$ cat src/rtl/fifo_mem_ctrl_pkg.sv
// Shared defaults for the FIFO controller slice.
// Parameter values used when the block is instantiated without overrides.
package fifo_mem_ctrl_pkg;

  localparam int MEM_WIDTH_DEF = 16;
  localparam int MEM_DEPTH_DEF = 1024;
  localparam int ADD_SIZE_DEF  = 10;
  localparam int AF_LEVEL_DEF  = 1020;

endpackage

$ cat src/rtl/fifo_ptr.sv
// FIFO pointer register with wrap bit.
// Low bits address the RAM; the MSB toggles on every wrap.
module fifo_ptr #(
  parameter int add_size = 10
) (
  input  logic              clk,
  input  logic              rst,
  input  logic              clr,
  input  logic              inc,
  output logic [add_size:0] ptr
);

  always_ff @(posedge clk or negedge rst) begin
    if (!rst) begin
      ptr <= '0;
    end else if (clr) begin
      ptr <= '0;
    end else if (inc) begin
      ptr <= ptr + 1'b1;
    end
  end

endmodule

$ cat src/rtl/fifo_mem_ctrl.sv
// Push/pop FIFO controller driving an external synchronous RAM.
// Tracks occupancy and re-times RAM read data into a valid-qualified stream.
module fifo_mem_ctrl
  import fifo_mem_ctrl_pkg::*;
#(
  parameter int mem_width = MEM_WIDTH_DEF,
  parameter int mem_depth = MEM_DEPTH_DEF,
  parameter int add_size  = ADD_SIZE_DEF,
  parameter int af_level  = AF_LEVEL_DEF
) (
  input  logic                 clk,
  input  logic                 rst,
  input  logic                 clr,
  input  logic                 push,
  input  logic [mem_width-1:0] push_data,
  input  logic                 pop,
  output logic [mem_width-1:0] rd_data,
  output logic                 rd_valid,
  output logic                 full,
  output logic                 empty,
  output logic                 almost_full,
  output logic [add_size:0]    count,
  output logic                 overflow,
  output logic                 underflow,
  output logic                 blk_slect,
  output logic                 wr_en,
  output logic [add_size-1:0]  addr_wr,
  output logic [mem_width-1:0] din,
  output logic                 rd_en,
  output logic [add_size-1:0]  addr_rd,
  input  logic [mem_width-1:0] mem_dout
);

  localparam logic [add_size:0] AF_C =
    (add_size+1)'(af_level);

  if (mem_depth != (1 << add_size)) begin : g_bad_depth
    $error("mem_depth must equal 2**add_size");
  end

  logic [add_size:0] wr_ptr;
  logic [add_size:0] rd_ptr;
  logic              push_acc;
  logic              pop_acc;

  fifo_ptr #(
    .add_size(add_size)
  ) u_wr_ptr (
    .clk(clk),
    .rst(rst),
    .clr(clr),
    .inc(push_acc),
    .ptr(wr_ptr)
  );

  fifo_ptr #(
    .add_size(add_size)
  ) u_rd_ptr (
    .clk(clk),
    .rst(rst),
    .clr(clr),
    .inc(pop_acc),
    .ptr(rd_ptr)
  );

  // Same RAM index with opposite wrap bits means one full lap ahead.
  assign full =
    (wr_ptr[add_size-1:0] == rd_ptr[add_size-1:0]) &
    (wr_ptr[add_size] ^ rd_ptr[add_size]);
  assign empty = (wr_ptr == rd_ptr);

  assign push_acc = push & ~full & ~clr;
  assign pop_acc  = pop & ~empty & ~clr;

  assign wr_en     = push_acc;
  assign rd_en     = pop_acc;
  assign blk_slect = push_acc | pop_acc;
  assign addr_wr   = wr_ptr[add_size-1:0];
  assign addr_rd   = rd_ptr[add_size-1:0];
  assign din       = push_data;

  assign rd_data     = mem_dout;
  assign almost_full = (count >= AF_C);

  always_ff @(posedge clk or negedge rst) begin
    if (!rst) begin
      count <= '0;
    end else if (clr) begin
      count <= '0;
    end else begin
      unique case ({push_acc, pop_acc})
        2'b10:   count <= count + 1'b1;
        2'b01:   count <= count - 1'b1;
        default: count <= count;
      endcase
    end
  end

  always_ff @(posedge clk or negedge rst) begin
    if (!rst) begin
      overflow  <= 1'b0;
      underflow <= 1'b0;
      rd_valid  <= 1'b0;
    end else if (clr) begin
      overflow  <= 1'b0;
      underflow <= 1'b0;
      rd_valid  <= 1'b0;
    end else begin
      if (push & full) begin
        overflow <= 1'b1;
      end
      if (pop & empty) begin
        underflow <= 1'b1;
      end
      rd_valid <= pop_acc;
    end
  end

endmodule

$ cat config.mk
export PLATFORM = ihp-sg13g2
export DESIGN_NAME = fifo_mem_ctrl
export DESIGN_NICKNAME = d
export VERILOG_FILES = /design/src/rtl/fifo_mem_ctrl_pkg.sv /design/src/rtl/fifo_ptr.sv /design/src/rtl/fifo_mem_ctrl.sv
export SDC_FILE = /design/constraint.sdc
export NUM_CORES = 1
export LEC_CHECK = 0
export BUFFER_PORTS_ARGS = -buffer_cell sg13g2_buf_2
export CORE_UTILIZATION = 50
export CTS_CLUSTER_SIZE = 8
export DETAILED_ROUTE_END_ITERATION = 16
export HOLD_SLACK_MARGIN = 0.06
export PLACE_DENSITY = 0.82
export SYNTH_ARGS = -nofsm -noshare
export SYNTH_HDL_FRONTEND = slang
export SYNTH_HIERARCHICAL = 1
export SYNTH_SLANG_ARGS = --single-unit
$ cat constraint.sdc
create_clock -name clk -period 1.9 [get_ports clk]
set_input_delay 0.285 -clock clk [delete_from_list [all_inputs] [get_ports clk]]
set_output_delay 0.285 -clock clk [all_outputs]
set_load 0.05 [all_outputs]
Word-level counts from Yosys, hierarchy flattened
Index checks and enable logic that the tools add are counted.

cells by class
  add/subtract/negate cells = 4
  $lt $le $gt $ge = 1
  equal/unequal tests = 4
  muxes and demuxes = 11
  bitwise operators = 12
  reduce and logical (&&, ||, !) cells = 5

operator list
  kind                                                                  number
  two-way mux 11 bit                                                    5
  adder 11 x 1 -> 11 bit (second input constant)                        3
  one-hot mux 11 bit (2 select lines)                                   1
  equality test 11 bit                                                  1
  greater-or-equal comparator 11 x 10 -> 1 bit (second input constant)  1
  subtractor 11 x 1 -> 11 bit (second input constant)                   1
  equality test 10 bit                                                  1
  nonzero test 2 bit                                                    4
  bitwise AND 1 bit                                                     7
  two-way mux 1 bit                                                     5
  NOT 1 bit                                                             3
  nonzero test 3 bit                                                    1
  equality test 2 x 1 -> 1 bit (second input constant)                  1
  equality test 2 bit (second input constant)                           1
  bitwise OR 1 bit                                                      1
  XOR 1 bit                                                             1

storage, ports and cells
  flip-flop bits (word level) = 36
  input port bits = 37
  output and inout bits = 72
  logic and storage cells = 43

Logic depth before layout (Yosys ltp)
Gate-level depths: netlist of the first run.

  depth in word-level cells = 8
  mapped depth = 10
  mapped depth without buffers = 8

Modules after synthesis
The synthesis of the first run kept the hierarchy.

by module, submodules not included
  module         times used  cells each  area each (sq um)  sequential area each (sq um)
  fifo_mem_ctrl  1           171         2282.5             685.8
  fifo_ptr       2           56          988.8              538.9

Worst setup path before layout of the first run
Ideal clock, no wire load.

  path kind = reg2reg
  start = reg u_rd_ptr.ptr[0]
  end = reg u_wr_ptr.ptr[9]
  setup time = 122 ps
  arrival time = 2260 ps
  setup slack = -481 ps
  cell stages (with the launch flop) = 10
  path buffers = 1
  period minus slack after synthesis = 2381 ps
  cells stage by stage = dfrbpq_1 > xor2_1 > nor4_1 > nand4_1 > inv_1 > nor3_1 > nand4_1 > buf_4 > nor3_1 > mux2_1

on the way
  cells in the longest elaborated chain, start to end = 6

ends and longest elaborated chain
  what                            line                 RTL
  start: declaration              fifo_ptr.sv:10       output logic [add_size:0] ptr
  start signal: assignment        fifo_ptr.sv:19       ptr <= ptr + 1'b1;
  equality test 10 bit            fifo_mem_ctrl.sv:68  (wr_ptr[add_size-1:0] == rd_ptr[add_size-1:0]) &
  bitwise AND 1 bit               fifo_mem_ctrl.sv:68
  net full                        fifo_mem_ctrl.sv:19  output logic full,
  NOT 1 bit                       fifo_mem_ctrl.sv:72  assign push_acc = push & ~full & ~clr;
  bitwise AND 1 bit (2 in a row)  fifo_mem_ctrl.sv:72
  net wr_en                       fifo_mem_ctrl.sv:26  output logic wr_en,
  nonzero test 2 bit (no line)    -
  end signal: assignment          fifo_ptr.sv:19
  end: declaration                fifo_ptr.sv:10

The timed path passes the listed nets, and every way through them passes these cells.
A chain may end at the register's enable or synchronous reset.

Worst setup path in the final report of the first run
  start = reg u_rd_ptr.ptr[0]
  end = reg count[5]

on the way
  cells in the longest elaborated chain, start to end = 8

ends and longest elaborated chain
  what                                                                 line                 RTL
  equality test 10 bit                                                 fifo_mem_ctrl.sv:68
  bitwise AND 1 bit                                                    fifo_mem_ctrl.sv:68
  NOT 1 bit                                                            fifo_mem_ctrl.sv:72
  bitwise AND 1 bit (2 in a row)                                       fifo_mem_ctrl.sv:72
  equality test 2 x 1 -> 1 bit or equality test 2 bit (tied branches)  fifo_mem_ctrl.sv:91  unique case ({push_acc, pop_acc})
  one-hot mux 11 bit (2 select lines)                                  fifo_mem_ctrl.sv:91
  two-way mux 11 bit                                                   fifo_mem_ctrl.sv:88  end else if (clr) begin
  end signal: assignment                                               fifo_mem_ctrl.sv:92  2'b10: count <= count + 1'b1;
  end signal: assignment                                               fifo_mem_ctrl.sv:93  2'b01: count <= count - 1'b1;
  end signal: assignment                                               fifo_mem_ctrl.sv:94  default: count <= count;
  end: declaration                                                     fifo_mem_ctrl.sv:22  output logic [add_size:0] count,

Parallel ways exist; a longest one is shown, timed or not.

==> flow_summary.ini, run 1 <==
[critical_path]
crit_arrival_ps = 1810
rr_startpoint = u_rd_ptr/ptr[0]$_DFFE_PN0P_
critical_path_class = flip-flop to flip-flop
cp-start-kind = flip-flop
r2r.worst_path.cells = 8
path_max_fanout = 7
regToRegSetupSlack_ps = 190
cpMaxStageDelayCell = mux2_2
endpoint = count[5]$_DFFE_PN0P_
required_ps = 1990
critPathMaxStageDelay_ps = 260
startpoint = u_rd_ptr/ptr[0]$_DFFE_PN0P_
crit_chain = xor2_1 -> nor4_1 -> and3_1 -> mux2_2 -> buf_1 -> mux2_1 -> or3_2 -> a21oi_1
cp-end-kind = flip-flop
rr_endpoint = count[5]$_DFFE_PN0P_

[cells_and_area]
nets = 353
diodes = 0
area_growth_pct = 9.540
fillers = 478
drive_above_1_share_pct = 26.88
final_util_pct = 56.11

[detailed_routing]
vias_per_cell = 6.213
ant_nets = 0
wl_mm = 8.147
wire_per_inst_um = 25.46
route.detailed.drc = 0
dr.pass1.iters = 4
drt-initial-drc-count = 102
num_vias = 1988

[global_routing]
grt_start_max_net_pins = 9
grt_pass1_vias = 1965
overflow = 0
antenna_found_initial = 0
grt_pass1_wl_mm = 13.00
grt_use_total_pct = 7.303

[min_path]
hold_path.class = input pin to flip-flop

[clock_tree]
cts_resized = 0
h-tree-depth = 3
tritoncts = done
postCtsSetupBuffers = 0
clock_path_buffers = 2
cts.sinks = 36
cts_hold_buf = 0
worstSkewPairLatency_ps = 230
cts_buffers = 9
path_clk_slew_ps = 40
cts_root_buf = buf_4

[power_and_ir_drop]
power.switching_w = 0.0003360
powerDensity_nw_per_um2 = 354.3
pwr-share-seq_pct = 64.5
leakagePower_nw = 248.7
clkPwrFrac_pct = 22.5
p_int_w = 0.001317
p_sw_share_pct = 20.32
power_frac_comb_pct = 13.1
ir_drop_mv = 11.92

[floorplan]
die_area_um2 = 16210
initial_utilization_pct = 51.22
io_pins = 109
die_x_um = 127.3
row_count = 24
fp.coreArea_um2 = 8317
well_tap_count = 0
dieHeight_um = 127.3

[sta]
setup_tns_ps = 0
period_share_pct = 90.10
drv_fanout = 0
drv_slew = 0
period_minus_slack_ps = 1712
setup_viol = 0
hold_violations = 0
skew_ps = 7.720
fmax_mhz = 584.1
slew_headroom_pct = 88.95
tightestPinTransition_ps = 277.1
rsz0062_at_grt = no

[synthesis]
ys_ff_latch = 36
yosysSeqAreaShare_pct = 41.40
postSynthAreaPerCell_um2 = 15.05
synth_area_um2 = 4260
syn_inst = 283
synth_area_leader_cell = dfrbpq_1
synth_flop_cell = dfrbpq_1
synth_cell_type_count = 29
syn-num-nets = 320
synth.top_cell.area_share_pct = 41.40
ys_warn_count = 5
synthTopCellsByArea = dfrbpq_1 (41%), mux2_1 (7.2%), nor2_1 (6.5%)

[run_status]
outcome = completed

[placed_design]
dp_hpwl_mm = 6.381
place_congestion = 0.5331
portBuffers = 44

[run]
drv_cap = 0
## worst max-delay path, delay by kind of cell (launching register included)
| kind | cells | cell delay (ps) |
|---|---|---|
| xor+xnor | 1 | 110 |
| mux | 2 | 410 |
| buf+inv | 1 | 140 |
| simple gates | 3 | 600 |
| compound gates | 1 | 80 |
| flops | 1 | 220 |
## layout by cell type (no fill, tap or decap), types with 12 or more instances in the layout
master and count:
buf_2 46, nor2_1 37, buf_1 21, dfrbpq_2 20
mux2_1 17, xor2_1 16, a21oi_1 16, dfrbpq_1 16
inv_1 13, nand2_1 13, nor2b_1 12, o21ai_1 12
## through the flow
step / cell area [um^2] / setup WS [ps] / hold slack [ps] / std cells / total power, W
after floorplan: 4309 / 0.01477 / 370.0 / 283 / 0.001307
after global placement: 4500 / 262.5 / 270.9 / 305 / 0.001289
after detailed placement: 4500 / 201.7 / 274.3 / 305 / 0.001295
after CTS: 4667 / 181.2 / 248.0 / 320 / 0.001669
after global routing: 4667 / 19.92 / 248.4 / 320 / 0.001720
final: 4667 / 188.1 / 262.0 / 320 / 0.001653
## flip-flops by register name, summed over array words and instances (netlist names)
| register | flops |
|---|---|
| u_rd_ptr/ptr | 11 |
| underflow | 1 |
| rd_valid | 1 |
| count | 11 |
| u_wr_ptr/ptr | 11 |
| overflow | 1 |
## cells in the mapped netlist, types with 5 or more instances
cell	number
a21oi_1	16
buf_1	37
buf_4	5
dfrbpq_1	36
inv_1	10
mux2_1	17
nand2_1	13
nand3_1	10
nand4_1	5
nor2_1	38
nor2b_1	12
nor3_1	11
o21ai_1	12
or3_1	9
xnor2_1	5
xor2_1	16
## routing by layer
metal / track usage, % / wire, um / vias to the layer above
Metal5: 0 / 0 / -
Metal4: 0.1182 / 240 / 0
Metal3: 11.26 / 3639 / 55
Metal2: 18.74 / 4267 / 902
Metal1: - / - / 1031
## kinds of logic (layout without fill, tap and decap cells)
logic type	Yosys count	in the layout	share of synthesized area [%]
and+or+nand+nor	121	121	25.81
buffers and inverters	53	90	9.838
DFF	36	36	41.40
AOI/OAI and AO/OA	33	33	7.624
xor gates and xnor gates	21	21	7.155
muxes	19	19	8.177
## worst min-delay path by stage
stage                                 startpoint                      endpoint  slack [ps]  depth (start not counted)
finish                                      push          overflow$_DFFE_PN0P_         260                          3
global route                                 rst   u_wr_ptr/ptr[0]$_DFFE_PN0P_         250                          1
floorplan           u_rd_ptr/ptr[10]$_DFFE_PN0P_  u_rd_ptr/ptr[10]$_DFFE_PN0P_         370                          2
global placement            overflow$_DFFE_PN0P_          overflow$_DFFE_PN0P_         270                          2
CTS                                         push          overflow$_DFFE_PN0P_         250                          3
detailed placement         underflow$_DFFE_PN0P_         underflow$_DFFE_PN0P_         270                          2
## cell type report
cell class / count / area (um^2) / area share (%)
clock buffers: 11 / 145.2 / 3.110
inverters: 10 / 56.25 / 1.205
multi-input cells: 194 / 2088 / 44.75
flip-flops and latches: 36 / 1800 / 38.57
clock inverters: 4 / 21.77 / 0.4666
repair buffers: 65 / 555.2 / 11.90
## power by group through the flow
stage / clock, W / sequential [W] / combinational (W)
after floorplan: 0 / 0.00111 / 0.000199
after global placement: 0 / 0.00108 / 0.000211
after detailed placement: 0 / 0.00108 / 0.000217
after CTS: 0.000385 / 0.00107 / 0.000218
after global routing: 0.000418 / 0.00107 / 0.000235
final: 0.000371 / 0.00107 / 0.000216
Note: power is estimated with default switching activity, not from simulation.
==> inputs of run 2 (changes only) <==
--- a/config.mk
+++ b/config.mk
@@ -6,11 +6,13 @@
 export NUM_CORES = 1
 export LEC_CHECK = 0
 export BUFFER_PORTS_ARGS = -buffer_cell sg13g2_buf_2
-export CORE_UTILIZATION = 50
+export CORE_UTILIZATION = 40
 export CTS_CLUSTER_SIZE = 8
 export DETAILED_ROUTE_END_ITERATION = 16
+export GPL_ROUTABILITY_DRIVEN = 1
 export HOLD_SLACK_MARGIN = 0.06
-export PLACE_DENSITY = 0.82
+export PLACE_DENSITY = 0.67
+export RECOVER_POWER = 25
 export SYNTH_ARGS = -nofsm -noshare
 export SYNTH_HDL_FRONTEND = slang
 export SYNTH_HIERARCHICAL = 1
==> flow_summary.ini, run 2 (same netlist as run 1, synthesis figures left out) <==
[floorplan]
die_x_um = 138.2
fp.coreArea_um2 = 10100
initial_utilization_pct = 42.20
die_area_um2 = 19100
dieHeight_um = 138.2
row_count = 26
well_tap_count = 0
io_pins = 109

[global_routing]
grt_pass1_vias = 2025
overflow = 0
grt_use_total_pct = 5.983
grt_start_max_net_pins = 9
antenna_found_initial = 0
grt_pass1_wl_mm = 12.89

[cells_and_area]
final_cell_mix = buf_2 (43), nor2_1 (37), buf_1 (27)
drive_above_1_share_pct = 25.93
diodes = 0
fillers = 618
seq_area_um2 = 1800
nets = 356
reg_top3 = count x11, u_rd_ptr/ptr x11, u_wr_ptr/ptr x11
fin_cells = 324
area_growth_pct = 10.26
multi_input_area_um2 = 2088
layout_commonest_cell = buf_2

[critical_path]
cp-end-kind = output port
path_max_fanout = 5
required_ps = 1620
critical_path_class = flip-flop to output port
rr_startpoint = u_wr_ptr/ptr[3]$_DFFE_PN0P_
startpoint = u_wr_ptr/ptr[3]$_DFFE_PN0P_
crit_arrival_ps = 1460
cp-start-kind = flip-flop

[power_and_ir_drop]
power.switching_w = 0.0003470
powerDensity_nw_per_um2 = 355.6
clkPwrFrac_pct = 23.2
power_frac_comb_pct = 13.0
p_int_w = 0.001323
ir_drop_mv = 3.672
p_sw_share_pct = 20.78
leakagePower_nw = 355.5
pwr-share-seq_pct = 63.8
p_total_w = 0.001670

[detailed_routing]
vias_per_cell = 6.071
wl_mm = 8.197
wire_per_inst_um = 25.30
ant_nets = 0
dr.pass1.iters = 4
num_vias = 1967
route.detailed.drc = 0
drt-initial-drc-count = 154

[placed_design]
place_congestion = 0.5310
dp_hpwl_mm = 6.413
portBuffers = 44
dp.cells = 307
dp_slack_ps = 139.9

[sta]
rsz0062_at_grt = no
fmax_mhz = 572.5
skew_ps = 5.933
tightestPinTransition_ps = 284.6
whs_ps = 263.6
setup_viol = 0
drv_slew = 0
period_minus_slack_ps = 1747
period_share_pct = 91.94
drv_fanout = 0
setup_ws_ps = 153.2
slew_headroom_pct = 88.65
setup_tns_ps = 0
hold_violations = 0

[clock_tree]
cts_buffers = 9
cts_root_buf = buf_4
path_clk_slew_ps = 40
cts.sinks = 36
cts_resized = 0
worstSkewPairLatency_ps = 230
tritoncts = done
clock_path_buffers = 2
cts_hold_buf = 0
h-tree-depth = 3

[min_path]
hold_path.class = input pin to flip-flop
hold_start = clr

[run_status]
outcome = completed

[run]
drv_cap = 0
run 2: cell types whose count changed in the layout (fill, tap and decap cells not counted), sizes merged:
cell	previous run	this run
buf	76	80
run 2: metrics by stage:
stage	instance area [um^2]	util, %
3_5_place_dp	4512	44.70
5_1_grt	4697	46.53
6_report	4697	46.53
2_1_floorplan	4309	-
4_1_cts	4687	46.42
3_3_place_gp	4512	44.70
run 2: area by class of cell:
class | count | area share [%]
clock inverter | 4 | 0.4635
clock buffer | 12 | 3.245
inverter | 10 | 1.197
sequential | 36 | 38.32
multi-input combinational | 194 | 44.46
timing repair buffer | 68 | 12.32
run 2: repair_timing:
| item | CTS | global route |
|---|---|---|
| endpoints found under the setup margin | 0 | 2 |
| setup buffers | 0 | 1 |
| endpoints found under the hold margin | 0 | 0 |
run 2: power by group through the flow:
| stage | Clock [W] | Sequential, W | Combinational (W) |
|---|---|---|---|
| after floorplan | 0 | 0.00111 | 0.000199 |
| after global placement | 0 | 0.00108 | 0.000215 |
| after detailed placement | 0 | 0.00108 | 0.000218 |
| after CTS | 0.000399 | 0.00106 | 0.000219 |
| after global routing | 0.000435 | 0.00107 | 0.000236 |
| final | 0.000388 | 0.00106 | 0.000217 |
run 2: path summary, 6_finish.rpt:
check | endpoint | cells past startpoint | slack, ps
setup reg to reg | u_rd_ptr/ptr[5]$_DFFE_PN0P_ | 10 | 200
hold reg to reg | overflow$_DFFE_PN0P_ | 2 | 290
setup / recovery | blk_slect | 7 | 150
min in group asynchronous | u_wr_ptr/ptr[4]$_DFFE_PN0P_ | 1 | 290
hold / removal | overflow$_DFFE_PN0P_ | 2 | 260
max in group asynchronous | u_wr_ptr/ptr[0]$_DFFE_PN0P_ | 3 | 1020
run 2: critical path, cell delays in order, from the launching register on:
cell and delay [ps]:
dfrbpq_2 210, xor2_1 120, nor4_1 220, and3_1 230, buf_1 150, a21oi_1 80
nor2b_1 90, buf_2 140
run 2: per-layer routing:
layer / wire length [um] / GRT usage (%) / up-vias
Metal2: 4407 / 15.44 / 897
Metal5: 0 / 0 / -
Metal1: - / - / 1032
Metal3: 3672 / 9.161 / 38
Metal4: 118 / 0.1461 / 0
==> inputs of run 3 (changes only) <==
--- a/config.mk
+++ b/config.mk
@@ -10,6 +10,7 @@
 export CTS_CLUSTER_SIZE = 8
 export DETAILED_ROUTE_END_ITERATION = 16
 export GPL_ROUTABILITY_DRIVEN = 1
+export GPL_TIMING_DRIVEN = 0
 export HOLD_SLACK_MARGIN = 0.06
 export PLACE_DENSITY = 0.67
 export RECOVER_POWER = 25
==> flow_summary.ini, run 3 (same netlist as run 1, synthesis figures left out) <==
[cells_and_area]
diodes = 0
final_cell_area_um2 = 5362
drive_above_1_share_pct = 28.89
layout_commonest_cell = buf_1
reg_top3 = count x11, u_rd_ptr/ptr x11, u_wr_ptr/ptr x11
nets = 431
fin_cells = 398
fillers = 575
area_growth_pct = 25.85
final_cell_mix = buf_1 (76), buf_2 (63), nor2_1 (37)

[clock_tree]
path_clk_slew_ps = 40
cts_hold_buf = 0
cts_root_buf = buf_4
clock_path_buffers = 2
cts_buffers = 9
worstSkewPairLatency_ps = 230
tritoncts = done
h-tree-depth = 3
cts.sinks = 36

[critical_path]
cp-start-kind = input pin
path_common_cell = buf_1
cpMaxStageDelayCell = mux2_1
cp-end-kind = flip-flop
crit_chain = buf_2 -> buf_1 -> buf_1 -> buf_2 -> buf_1 -> buf_2 -> nor3_2 -> nand4_1 -> buf_4 -> buf_1 -> nor3_1 -> mux2_1
critical_path_class = input pin to flip-flop
crit_arrival_ps = 1910
required_ps = 2010
path_max_fanout = 8
critPathMaxStageDelay_ps = 190

[floorplan]
dieHeight_um = 138.2
initial_utilization_pct = 42.20
well_tap_count = 0
fp.coreArea_um2 = 10100
die_x_um = 138.2
row_count = 26
die_area_um2 = 19100
io_pins = 109

[run]
drv_cap = 0

[detailed_routing]
vias_per_cell = 5.407
ant_nets = 0
route.detailed.drc = 0
wire_per_inst_um = 24.97
num_vias = 2152
wl_mm = 9.938
dr.pass1.iters = 4
drt-initial-drc-count = 132

[sta]
period_minus_slack_ps = 1798
drv_fanout = 0
fmax_mhz = 556.1
setup_viol = 0
setup_tns_ps = 0
skew_ps = 7.870
period_share_pct = 94.64
tightestPinTransition_ps = 329.5
hold_violations = 0
slew_headroom_pct = 86.86
drv_slew = 0

[global_routing]
grt_pass1_wl_mm = 15.53
antenna_found_initial = 0
grt_use_total_pct = 7.230
grt_pass1_vias = 2263
grt_start_max_net_pins = 9
overflow = 0

[power_and_ir_drop]
power_frac_comb_pct = 18.6
powerDensity_nw_per_um2 = 330.0
clkPwrFrac_pct = 21.2
p_sw_share_pct = 23.28
pwr-share-seq_pct = 60.2
p_int_w = 0.001357
leakagePower_nw = 325.1
ir_drop_mv = 2.512
power.switching_w = 0.0004119

[placed_design]
place_congestion = 0.6050
dp_hpwl_mm = 7.921
dp.cells = 376
portBuffers = 75
dpl-instance-area_um2 = 5120

[min_path]
hold_path.class = input pin to flip-flop

[run_status]
outcome = completed
-- run 3: changes by cell type in the layout (fill, tap and decap cells not counted), sizes merged --
cell / previous run / this run
buf: 80 / 154
-- run 3: final timing paths --
path / start / to / slack, ps / depth (start not counted)
max: clr / u_wr_ptr/ptr[8]$_DFFE_PN0P_ / 100 / 12
min: push / overflow$_DFFE_PN0P_ / 250 / 3
max reg2reg: u_rd_ptr/ptr[3]$_DFFE_PN0P_ / u_rd_ptr/ptr[9]$_DFFE_PN0P_ / 120 / 12
min reg2reg: underflow$_DFFE_PN0P_ / underflow$_DFFE_PN0P_ / 290 / 2
max in group asynchronous: rst / u_wr_ptr/ptr[0]$_DFFE_PN0P_ / 1130 / 3
min in group asynchronous: rst / count[6]$_DFFE_PN0P_ / 450 / 2
-- run 3: per-stage QoR --
step	hold slack [ps]	setup slack [ps]	util (%)	total power, W
final	245.6	101.8	53.11	0.001769
after global placement	271.4	27.06	49.42	0.001392
after global routing	226.2	-17.61	53.11	0.001844
after detailed placement	278.3	-397.0	50.72	0.001406
after CTS	231.6	12.61	52.75	0.001789
after floorplan	370.0	0.01477	-	0.001307
-- run 3: area by class of cell --
type	count	area, um^2	share of cell area (%)
multi-input cells	194	2134	39.80
clock inverters	4	21.77	0.4061
flip-flops and latches	36	1800	33.57
inverters	10	56.25	1.049
clock buffers	11	145.2	2.707
plain buffers	43	364.7	6.802
repair buffers	100	840.1	15.67
-- run 3: what timing repair did --
action                     CTS  global route
resized for setup            1            10
setup endpoints to repair   15            24
pin swaps                    3             3
setup buffers                5             2
-- run 3: per-layer routing --
layer / wire length (um) / track usage [%] / vias to the layer above
Metal4: 223 / 0 / 0
Metal5: 0 / 0 / -
Metal2: 5670 / 19.75 / 931
Metal1: - / - / 1186
Metal3: 4043 / 10.38 / 35
-- run 3: critical path, delay by kind of cell --
kind,cells,cell delay (ps)
buffers and inverters,8,990
AND/OR/NAND/NOR,3,460
multiplexers,1,190
-- run 3: power by group through the flow --
stage	Sequential (W)	Clock [W]	Combinational, W
finish	0.00107	0.000375	0.000328
global route	0.00107	0.000423	0.000353
CTS	0.00107	0.000392	0.000331
detailed placement	0.00108	0	0.000327
global placement	0.00108	0	0.000314
floorplan	0.00111	0	0.000199
